$ cat src/rtl/seq_detector_param.sv
`default_nettype none
// ============================================================================
// Module : seq_detector_param
// Brief  : Run-time configurable serial pattern detector with a saturating
//          match counter (overlapping / non-overlapping modes).
// Rev    : 1.0  initial release
// ============================================================================
module seq_detector_param #(
    parameter int MAX_LEN = 8,
    parameter int CNT_W   = 8,
    parameter int LEN_W   = $clog2(MAX_LEN + 1)
) (
    input  logic               clk,
    input  logic               rst,
    input  logic               load,
    input  logic [MAX_LEN-1:0] pattern_in,
    input  logic [LEN_W-1:0]   len_in,
    input  logic               overlap_in,
    input  logic               x_valid,
    input  logic               x,
    input  logic               count_clr,
    output logic               z,
    output logic [CNT_W-1:0]   match_count,
    output logic [LEN_W-1:0]   cfg_len
);

    localparam logic [LEN_W-1:0] c_max_len = LEN_W'(MAX_LEN);
    localparam logic [CNT_W-1:0] c_cnt_max = '1;

    logic [MAX_LEN-1:0] r_pattern;
    logic [LEN_W-1:0]   r_len;
    logic               r_overlap;
    logic [MAX_LEN-1:0] r_hist;
    logic [LEN_W-1:0]   r_fill;
    logic               r_z;
    logic [CNT_W-1:0]   r_count;

    logic [LEN_W-1:0]   w_len_clamped;
    logic [MAX_LEN-1:0] w_hist_n;
    logic [LEN_W-1:0]   w_fill_n;
    logic [MAX_LEN-1:0] w_mask;
    logic               w_match;

    always_comb begin
        w_len_clamped = len_in;
        if (len_in == '0)
            w_len_clamped = LEN_W'(1);
        else if (len_in > c_max_len)
            w_len_clamped = c_max_len;
    end

    // Only the low r_len bits of history and pattern take part in the compare.
    always_comb begin
        w_mask = '0;
        for (int i = 0; i < MAX_LEN; i++)
            w_mask[i] = (LEN_W'(i) < r_len);
    end

    assign w_hist_n = {r_hist[MAX_LEN-2:0], x};
    assign w_fill_n = (r_fill == c_max_len) ? r_fill : r_fill + 1'b1;
    assign w_match  = x_valid && !load && (w_fill_n >= r_len) &&
                      (((w_hist_n ^ r_pattern) & w_mask) == '0);

    always_ff @(posedge clk) begin
        if (rst) begin
            r_pattern <= MAX_LEN'(5);
            r_len     <= LEN_W'(3);
            r_overlap <= 1'b0;
            r_hist    <= '0;
            r_fill    <= '0;
            r_z       <= 1'b0;
        end else if (load) begin
            r_pattern <= pattern_in;
            r_len     <= w_len_clamped;
            r_overlap <= overlap_in;
            r_hist    <= '0;
            r_fill    <= '0;
            r_z       <= 1'b0;
        end else if (x_valid) begin
            r_hist <= w_hist_n;
            // Non-overlap mode restarts the fill so matched bits are not reused.
            r_fill <= (w_match && !r_overlap) ? '0 : w_fill_n;
            r_z    <= w_match;
        end else begin
            r_z <= 1'b0;
        end
    end

    always_ff @(posedge clk) begin
        if (rst || count_clr)
            r_count <= '0;
        else if (w_match && (r_count != c_cnt_max))
            r_count <= r_count + 1'b1;
    end

    assign z           = r_z;
    assign match_count = r_count;
    assign cfg_len     = r_len;

endmodule
`default_nettype wire
$ cat config.mk
export PLATFORM = ihp-sg13g2
export DESIGN_NAME = seq_detector_param
export DESIGN_NICKNAME = d
export VERILOG_FILES = /design/src/rtl/seq_detector_param.sv
export SDC_FILE = /design/constraint.sdc
export NUM_CORES = 1
export LEC_CHECK = 0
export BUFFER_PORTS_ARGS = -buffer_cell sg13g2_buf_2
export CORE_ASPECT_RATIO = 1.4
export CORE_MARGIN = 20
export CORE_UTILIZATION = 30
export CTS_CLUSTER_DIAMETER = 40
export DETAILED_ROUTE_END_ITERATION = 10
export PLACE_DENSITY_LB_ADDON = 0.05
export SLEW_MARGIN = 20
export SYNTH_ARGS = -nofsm -noshare
export SYNTH_HDL_FRONTEND = slang
export SYNTH_SLANG_ARGS = --single-unit
$ cat constraint.sdc
create_clock -name clk -period 1.8 [get_ports clk]
set_input_delay 0.09 -clock clk [delete_from_list [all_inputs] [get_ports clk]]
set_output_delay 0.09 -clock clk [all_outputs]
set_load 0.02 [all_outputs]
==> results of run 1 <==
flip-flops by register name, summed over array words and instances, names as in the netlist:
register	cells
match_count	8
r_pattern	8
r_hist	7
cfg_len	4
r_fill	4
r_overlap	1
z	1
power groups by stage:
stage / Sequential, W / Combinational (W) / Clock (W)
3_3_place_gp: 0.00103 / 0.0000979 / 0
2_1_floorplan: 0.00103 / 0.0000619 / 0
3_5_place_dp: 0.00103 / 0.0000972 / 0
5_1_grt: 0.00102 / 0.000111 / 0.000439
6_report: 0.00102 / 0.0000966 / 0.000387
4_1_cts: 0.00102 / 0.0000975 / 0.000405
final cells by class:
type                       instances  area (um^2)
clock buffer                       9          131
clock inverter                     7         38.1
fill                             692         6320
inverter                          11         59.9
multi-input combinational        152         1420
sequential                        33         1620
tie                               33          240
timing repair buffer              41          354
worst min-delay path, stage by stage:
cell and delay (ns):
buf_2 0.06, nand2_1 0.03, a21oi_1 0.05
worst paths after layout:
check,cells past startpoint,slack (ns),end,from
setup / recovery,8,0.28,match_count[5],cfg_len[3]
hold / removal,3,0.03,r_overlap,overlap_in
setup reg to reg,8,0.28,match_count[5],cfg_len[3]
hold reg to reg,2,0.30,r_overlap,r_overlap
metal layers:
metal | GRT usage (%) | vias to the layer above | part of all wire, %
Metal4 | 0 | 0 | 0.88
Metal5 | 0 | - | 0
Metal2 | 13.2 | 629 | 59
Metal1 | - | 841 | -
Metal3 | 6.48 | 14 | 40
synth_stat cells:
library cell / number / share of area, %
nand2_1: 39 / 8.8
dfrbpq_1: 33 / 50
a21oi_1: 31 / 8.8
nor2_1: 16 / 3.6
o21ai_1: 13 / 3.7
inv_1: 11 / 1.9
nand3_1: 7 / 2.0
buf_1: 6 / 1.4
xnor2_1: 6 / 2.7
a22oi_1: 5 / 1.7
and2_1: 5 / 1.4
or2_1: 5 / 1.4
xor2_1: 5 / 2.3
a21o_1: 3 / 1.2
nor3_1: 3 / 0.85
or3_1: 3 / 1.2
and3_1: 2 / 0.79
buf_2: 2 / 0.57
mux2_1: 2 / 1.1
nand2b_1: 2 / 0.57
nand4_1: 2 / 0.68
a221oi_1: 1 / 0.45
and4_1: 1 / 0.45
buf_4: 1 / 0.45
buf_8: 1 / 0.74
nor4_2: 1 / 0.68
tiehi: 1 / 0.23
cell families (layout without fill, tap and decap cells):
logic type             Yosys count  after routing
AO/OA/AOI/OAI                   53             53
XOR/XNOR                        11             11
buffers and inverters           21             68
flip-flops                      33             33
multiplexers                     2              2
other                            1             33
AND/OR/NAND/NOR                 86             86
per-stage QoR:
stage                     power, W  instances  cell area, um^2
after floorplan            0.00109        239             3440
after global placement     0.00113        270             3690
after detailed placement   0.00113        270             3690
after CTS                  0.00152        286             3860
after global routing       0.00157        286             3860
final                      0.00150        286             3860
==> results.md, run 1 <==
* Outcome: finished clean
* Clock sinks at 33
* Diodes inserted at 0
* Pin count of the biggest net entering global routing at 9
* Switch Pwr at 0.000262 W
* Clk pwr share at around 26%
* Hold_buf cts at 0
* Compound-Gate Fraction of Synth Area at between 15 and 20%
* Final hold slack at 0.0334 ns
* Worst-path cell chain: a21o_1, a221oi_1, nor2_1, nor4_2, nand4_1, buf_1, or3_1, a21oi_1
* Metal2 wire length at ~3.7 mm
* Crit path max fanout at 8
* DR vias/cell at roughly 5.2
* Vias in the first global route at approximately 1600
* Buffers on Ports at 31
* #FFs+latches synth at 33
* RSZ-0062 raised after global routing: no
* I/O Pins at 32
* Cell internal pwr at between 0.001 and 0.0015 W
* Resized cells post-CTS at 0
* Final setup TNS at 0 ns
* Worst path arrival time at 1.62 ns
* Die width at around 130 um
* Flop pwr share at between 60% and 70%
* Mapped Area at 3210 um^2
* Max clock buf depth at 2
* Req. time, crit path at 1.90 ns
* Max-fanout violation count at 0
* Final ANT Viol Nets at 0
* Clock skew at 0.00491 ns
* TritonCTS clock tree: done
* Sequential share of the synthesized area at roughly half
* Simple-gate portion of the synthesized area at between 20 and 25%
* Buf/Inv on CP at 1
* Max cap viols at 0
* Xor/xnor share of the synthesized area at 4.98%
* Metal4 wire length at approximately 56 um
* Clock transition at the registers of the reported paths at about 0.040 ns
* CP max stage cell: dfrbpq_1
* Residual DRC at 0
* Crit-path max cell delay at ~0.25 ns
* Worst-Margin Slew at between 0.2 and 0.3 ns
* Syn Area/Cell at between 15 and 20 um^2
* Global-route wire length before repair at just over 10 mm
* H-tree depth at 3
* Via count at around 1500
* Net Sw Frac at ~17%
* Drt total wl at roughly 6.4 mm
* Max-slew violation count at 0
* DP Worst Slack at approximately 0.28 ns
* Endpoints failing hold at 0
* Final min period at approximately 1.5 ns
* Area Overhead vs Synth at 20.4%
* WS Path Type: flip-flop to flip-flop
* Clock Latency Late Sink at 0.23 ns
* Combinational family with the most area after synthesis: simple AND/OR/NAND/NOR gates
* Critical Path End Type: flip-flop
* First-pass detailed-route iteration total at 4
* CP delay by family, top: simple AND/OR/NAND/NOR gates
* Post-synthesis mux area share at approximately 1.1%
* Die area at approximately 21000 um^2
* Wire length on Metal3 at approximately 2.6 mm
* Period utilisation layout at between 80% and 90%
* LEAKAGE at 399 nW
* Total core area at 10200 um^2
* Endpoints failing setup at 0
* Starting density of the core at a little under a third
* Startpoint Class: flip-flop
* Grt total ovfl at 0
* Power Density at roughly 390 nW/um^2
* Gp weighted congestion at around 0.5
* Rel. slew slack at around 90%
* Die H at 162 um
* Most common cell after layout, fill and taps aside: nand2_1
* Comb pwr share at between 6 and 7%
* Post-Syn Instances at 207
* # Taps at 0
* GRT Total Usage at around 4.7%
* Initial antenna violation count at 0
* CTS Root Cell: buf_4
* # rows at 31
* Post-DP HPWL at between 4 and 5 mm
* Most frequent cells in the layout: nand2_1 (39), dfrbpq_1 (33), tiehi (33)
* Synth cell types at 27
* CTS Buf Count at 9
* Ys Warns at 1
* Peak VDD IR at 0.00308 V
* DR iter-0 viols at 50
* Routed len/inst at roughly 22 um
* Final setup margin at around 0.28 ns
* Final Net Count at 300
* Maximum clock frequency at 658 MHz
* Worst min-delay path class: primary input to flip-flop
* Fraction of layout cells with a size suffix above 1 at around 14%
* Core Util, Final at between 30% and 40%
* Postcts setup bufs at 0
Note: power is estimated with default switching activity, not from simulation.
==> run 2, diff against run 1 <==
- clock period: 1.8 -> 1.45 ns (I/O delays scaled with it)
==> results.md, run 2 (synthesis gave the netlist of run 1 again) <==
* Outcome: finished clean
* Routed len/inst at 21.8 um (-2.1%)
* I/O Pins at 32 (unchanged)
* Fraction of layout cells with a size suffix above 1 at 16.1% (+1.7 points)
* Crit path max fanout at 7 (-1)
* Die area at 20700 um^2 (unchanged)
* Post-DP HPWL at 5.16 mm (+5.0%)
* Max-fanout violation count at 0 (unchanged)
* Worst-Margin Slew at 0.168 ns (-0.0875 ns)
* Area Overhead vs Synth at 24.5%
* WS Path Type: flip-flop to flip-flop
* Buf/Inv on CP at 1 (unchanged)
* Final Instance Area at 3990 um^2 (+3.4%)
* Die width at 127 um (unchanged)
* Global-route wire length before repair at 10.1 mm (-3.0%)
* Req. time, crit path at 1.55 ns (-0.35 ns)
* LEAKAGE at 392 nW (-1.7%)
* Fillers at 687 (-0.72%)
* # rows at 31 (unchanged)
* H-tree depth at 3 (unchanged)
* Post-Place Cell Area at 3750 um^2 (+1.6%)
* Period utilisation layout at 95.0% (+11 points)
* Total core area at 10200 um^2 (unchanged)
* Initial antenna violation count at 0 (unchanged)
* Most frequent cells in the layout: nand2_1 (39), tiehi (33), buf_2 (32)
* Clock Latency Late Sink at 0.23 ns (about the same)
* Crit-path max cell delay at 0.20 ns (-0.05 ns)
* Pin count of the biggest net entering global routing at 9 (unchanged)
* DR vias/cell at 5.15 (-0.74%)
* Residual DRC at 0 (unchanged)
* Drt total wl at 6.52 mm (+2.3%)
* Clock sinks at 33 (unchanged)
* Worst min-delay path class: primary input to flip-flop
* Buffers on Ports at 31 (unchanged)
* Final Net Count at 313 (+4.3%)
* Max-slew violation count at 0 (unchanged)
* Worst-path cell chain: a21o_1, a221oi_1, nor2_1, nor4_2, nand4_1, buf_2, or3_1, a21oi_1
* Die H at 162 um (unchanged)
* Max clock buf depth at 2 (unchanged)
* TritonCTS clock tree: done
* Worst path arrival time at 1.47 ns (-0.15 ns)
* Peak VDD IR at 0.0236 V (+670%)
* Starting density of the core at 31.5% (unchanged)
* Grt total ovfl at 0 (unchanged)
* Clock skew at 0.00691 ns (+0.00200 ns)
* Final min period at 1.38 ns (-0.142 ns)
* Vias in the first global route at 1609 (+1.8%)
* GRT Total Usage at 4.66% (-0.054 points)
* Max cap viols at 0 (unchanged)
* Final hold slack at 0.0209 ns (-0.0125 ns)
* First-pass detailed-route iteration total at 4 (unchanged)
* Power Density at 468 nW/um^2 (+20%)
* RSZ-0062 raised after global routing: yes
* Most common cell after layout, fill and taps aside: nand2_1
* Final ANT Viol Nets at 0 (unchanged)
* Rel. slew slack at 93.3% (+3.5 points)
* Endpoints failing setup at 0 (unchanged)
* Startpoint Class: flip-flop
* CP max stage cell: dfrbpq_2
* Critical Path End Type: flip-flop
* CP delay by family, top: simple AND/OR/NAND/NOR gates
* Endpoints failing hold at 0 (unchanged)
* Maximum clock frequency at 726 MHz (+10%)
* Clock transition at the registers of the reported paths at 0.04 ns (about the same)
* DR iter-0 viols at 69 (+38%)
* Diodes inserted at 0 (unchanged)
* Gp weighted congestion at 0.501 (-1.3%)
* Via count at 1540 (+3.8%)
* # Taps at 0 (unchanged)
* Core Util, Final at 39.2% (+1.3 points)
* CTS Root Cell: buf_4
* CTS Buf Count at 9 (unchanged)
run 2: through the flow:
step,worst slack [ns],TNS (ns),total power [W],instances
after floorplan,0.0549,0,0.00135,239
after global placement,0.0616,0,0.00140,278
after detailed placement,0.0159,0,0.00140,278
after CTS,0.000251,0,0.00189,294
after global routing,-0.0591,-0.181,0.00195,299
final,0.0720,0,0.00187,299
run 2: report_power, final:
part	internal [W]	switching, W	total (W)
Combinational	0.0000562	0.0000785	0.000135
Clock	0.000241	0.000230	0.000472
Sequential	0.00125	0.0000122	0.00126
Total	0.00155	0.000321	0.00187
run 2: layout make-up:
type                    instances  area, um^2  area share (%)
inverters                      11        59.9            1.50
multi-input cells             152        1420            35.6
clock inverters                 7        38.1           0.955
clock buffers                   9         131            3.27
flip-flops and latches         33        1630            40.7
repair buffers                 54         475            11.9
tie cells                      33         240            6.00
run 2: path summary, 6_finish.rpt:
check | slack, ns | to | startpoint | cells after the start
hold / removal | 0.02 | r_pattern[7] | pattern_in[7] | 3
setup reg to reg | 0.07 | match_count[3] | cfg_len[1] | 8
setup / recovery | 0.07 | match_count[3] | cfg_len[1] | 8
hold reg to reg | 0.30 | r_overlap | r_overlap | 2
run 2: timing repair:
action	4_1_cts	5_1_grt
setup endpoints to repair	0	10
endpoints found under the hold margin	0	1
setup buffers	0	4
resized for setup	0	7
hold buffers	0	1
run 2: per-layer routing:
layer | routed length (um) | share of wire (%) | vias up | global-route usage [%]
Metal5 | 0 | 0 | - | 0
Metal4 | 59 | 0.90 | 0 | 0
Metal3 | 2650 | 41 | 11 | 6.62
Metal2 | 3810 | 58 | 661 | 12.7
Metal1 | - | - | 868 | -
run 2: worst min-delay path: stages:
cell and delay, ns:
buf_2 0.06, nand2_1 0.03, a21oi_1 0.05
==> run 3, diff against run 2 <==
- GPL_TIMING_DRIVEN: default -> 0
==> results.md, run 3 (synthesis gave the netlist of run 1 again) <==
* Die H at 162 um (unchanged)
* First-pass detailed-route iteration total at 4 (unchanged)
* Global-route wire length before repair at 10.6 mm (+4.9%)
* LEAKAGE at 383 nW (-2.4%)
* Worst-Margin Slew at 0.193 ns (+0.0250 ns)
* Total core area at 10200 um^2 (unchanged)
* Period utilisation layout at 96.5% (+1.5 points)
* Startpoint Class: flip-flop
* Post-Place Cell Area at 3770 um^2 (+0.44%)
* Grt total ovfl at 0 (unchanged)
* Final cell count without fillers at 312 (+4.3%)
* Worst path arrival time at 1.50 ns (+0.03 ns)
* Core Util, Final at 40.6% (+1.4 points)
* Final min period at 1.40 ns (+0.0213 ns)
* Req. time, crit path at 1.55 ns (about the same)
* Max-slew violation count at 0 (unchanged)
* Max clock buf depth at 2 (unchanged)
* Buffers on Ports at 30 (-3.2%)
* Gp weighted congestion at 0.497 (-0.82%)
* Vias in the first global route at 1628 (+1.2%)
* Die width at 127 um (unchanged)
* I/O Pins at 32 (unchanged)
* Clock Latency Late Sink at 0.23 ns (about the same)
* TritonCTS clock tree: done
* Maximum clock frequency at 715 MHz (-1.5%)
* Max cap viols at 0 (unchanged)
* Worst-path cell chain: xor2_1, a221oi_1, nor2_1, nor4_2, nand4_1, buf_4, or3_1, a21oi_2
* CTS Buf Count at 9 (unchanged)
* CTS Root Cell: buf_4
* Post-DP HPWL at 5.15 mm (-0.25%)
* Via count at 1593 (+3.4%)
* DR vias/cell at 5.11 (-0.87%)
* Diodes inserted at 0 (unchanged)
* Worst min-delay path class: primary input to flip-flop
* Rel. slew slack at 92.3% (-1.0 points)
* Final Net Count at 326 (+4.2%)
* Initial antenna violation count at 0 (unchanged)
* Drt total wl at 6.82 mm (+4.6%)
* Buf/Inv on CP at 1 (unchanged)
* Clock transition at the registers of the reported paths at 0.04 ns (about the same)
* Final Instance Area at 4130 um^2 (+3.5%)
* Final ANT Viol Nets at 0 (unchanged)
* Dpl cells at 277 (-0.36%)
* Peak VDD IR at 0.00464 V (-80%)
* DR iter-0 viols at 58 (-16%)
* Die area at 20700 um^2 (unchanged)
* CP delay by family, top: simple AND/OR/NAND/NOR gates
* Max-fanout violation count at 0 (unchanged)
* # Taps at 0 (unchanged)
* Area Overhead vs Synth at 28.9%
* Routed len/inst at 21.9 um (+0.20%)
* WS Path Type: flip-flop to flip-flop
* Critical Path End Type: flip-flop
* Clock sinks at 33 (unchanged)
* Power Density at 458 nW/um^2 (-2.2%)
* Pin count of the biggest net entering global routing at 9 (unchanged)
* Final hold slack at 0.0159 ns (-0.00497 ns)
* Fraction of layout cells with a size suffix above 1 at 17.3% (+1.3 points)
* CP max stage cell: dfrbpq_1
* Endpoints failing hold at 0 (unchanged)
* # rows at 31 (unchanged)
* Starting density of the core at 31.5% (unchanged)
* Endpoints failing setup at 0 (unchanged)
* Most frequent cells in the layout: nand2_1 (38), tiehi (33), buf_2 (32)
* Crit-path max cell delay at 0.21 ns (about the same)
* Clock skew at 0.00748 ns (+0.000570 ns)
* Crit path max fanout at 7 (unchanged)
* RSZ-0062 raised after global routing: yes
* Residual DRC at 0 (unchanged)
* Outcome: finished clean
* H-tree depth at 3 (unchanged)
* Final Power at 0.00189 W (+1.3%)
* GRT Total Usage at 4.83% (+0.17 points)
* Most common cell after layout, fill and taps aside: nand2_1
-- run 3: final timing paths --
| check | to | slack (ns) | from | depth (start not counted) |
|---|---|---|---|---|
| setup reg to reg | match_count[4] | 0.05 | r_hist[4] | 8 |
| hold reg to reg | r_overlap | 0.30 | r_overlap | 2 |
| hold / removal | r_overlap | 0.02 | overlap_in | 3 |
| setup / recovery | match_count[4] | 0.05 | r_hist[4] | 8 |
-- run 3: cell type report --
class                           count  area (um^2)
Fill cell                         697         6050
Sequential cell                    33         1630
Multi-Input combinational cell    152         1440
Timing Repair Buffer               58          510
Tie cell                           33          240
Clock buffer                        9          131
Buffer                              9         90.7
Inverter                           11         59.9
Clock inverter                      7         38.1
-- run 3: worst min-delay path, delay by kind of cell --
family | cells | cell delay, ns
buf+inv | 1 | 0.06
compound gates | 1 | 0.05
simple gates | 1 | 0.03
-- run 3: what timing repair did --
action / in CTS / in global routing
endpoints found under the setup margin: 13 / 12
setup buffers: 6 / 13
hold endpoints to repair: 0 / 2
hold buffers: 0 / 2
pin swaps: 4 / 10
resized for setup: 8 / 9
-- run 3: routing by layer --
metal / up-vias / wire [um] / part of all wire [%] / track usage [%]
Metal1: 895 / - / - / -
Metal2: 672 / 4070 / 60 / 13.5
Metal3: 26 / 2590 / 38 / 6.60
Metal4: 0 / 160 / 2.3 / 0
Metal5: - / 0 / 0 / 0
-- run 3: power by group --
part | switching [W] | internal (W)
Clock | 0.000244 | 0.000242
Combinational | 0.0000809 | 0.0000621
Sequential | 0.0000132 | 0.00125
Total | 0.000338 | 0.00155
-- run 3: through the flow --
step / setup WS, ns / TNS (ns)
2_1_floorplan: 0.0549 / 0
3_5_place_dp: -0.219 / -2.26
4_1_cts: -0.0518 / -0.123
6_report: 0.0508 / 0
3_3_place_gp: -0.0626 / -0.444
5_1_grt: -0.0617 / -0.155
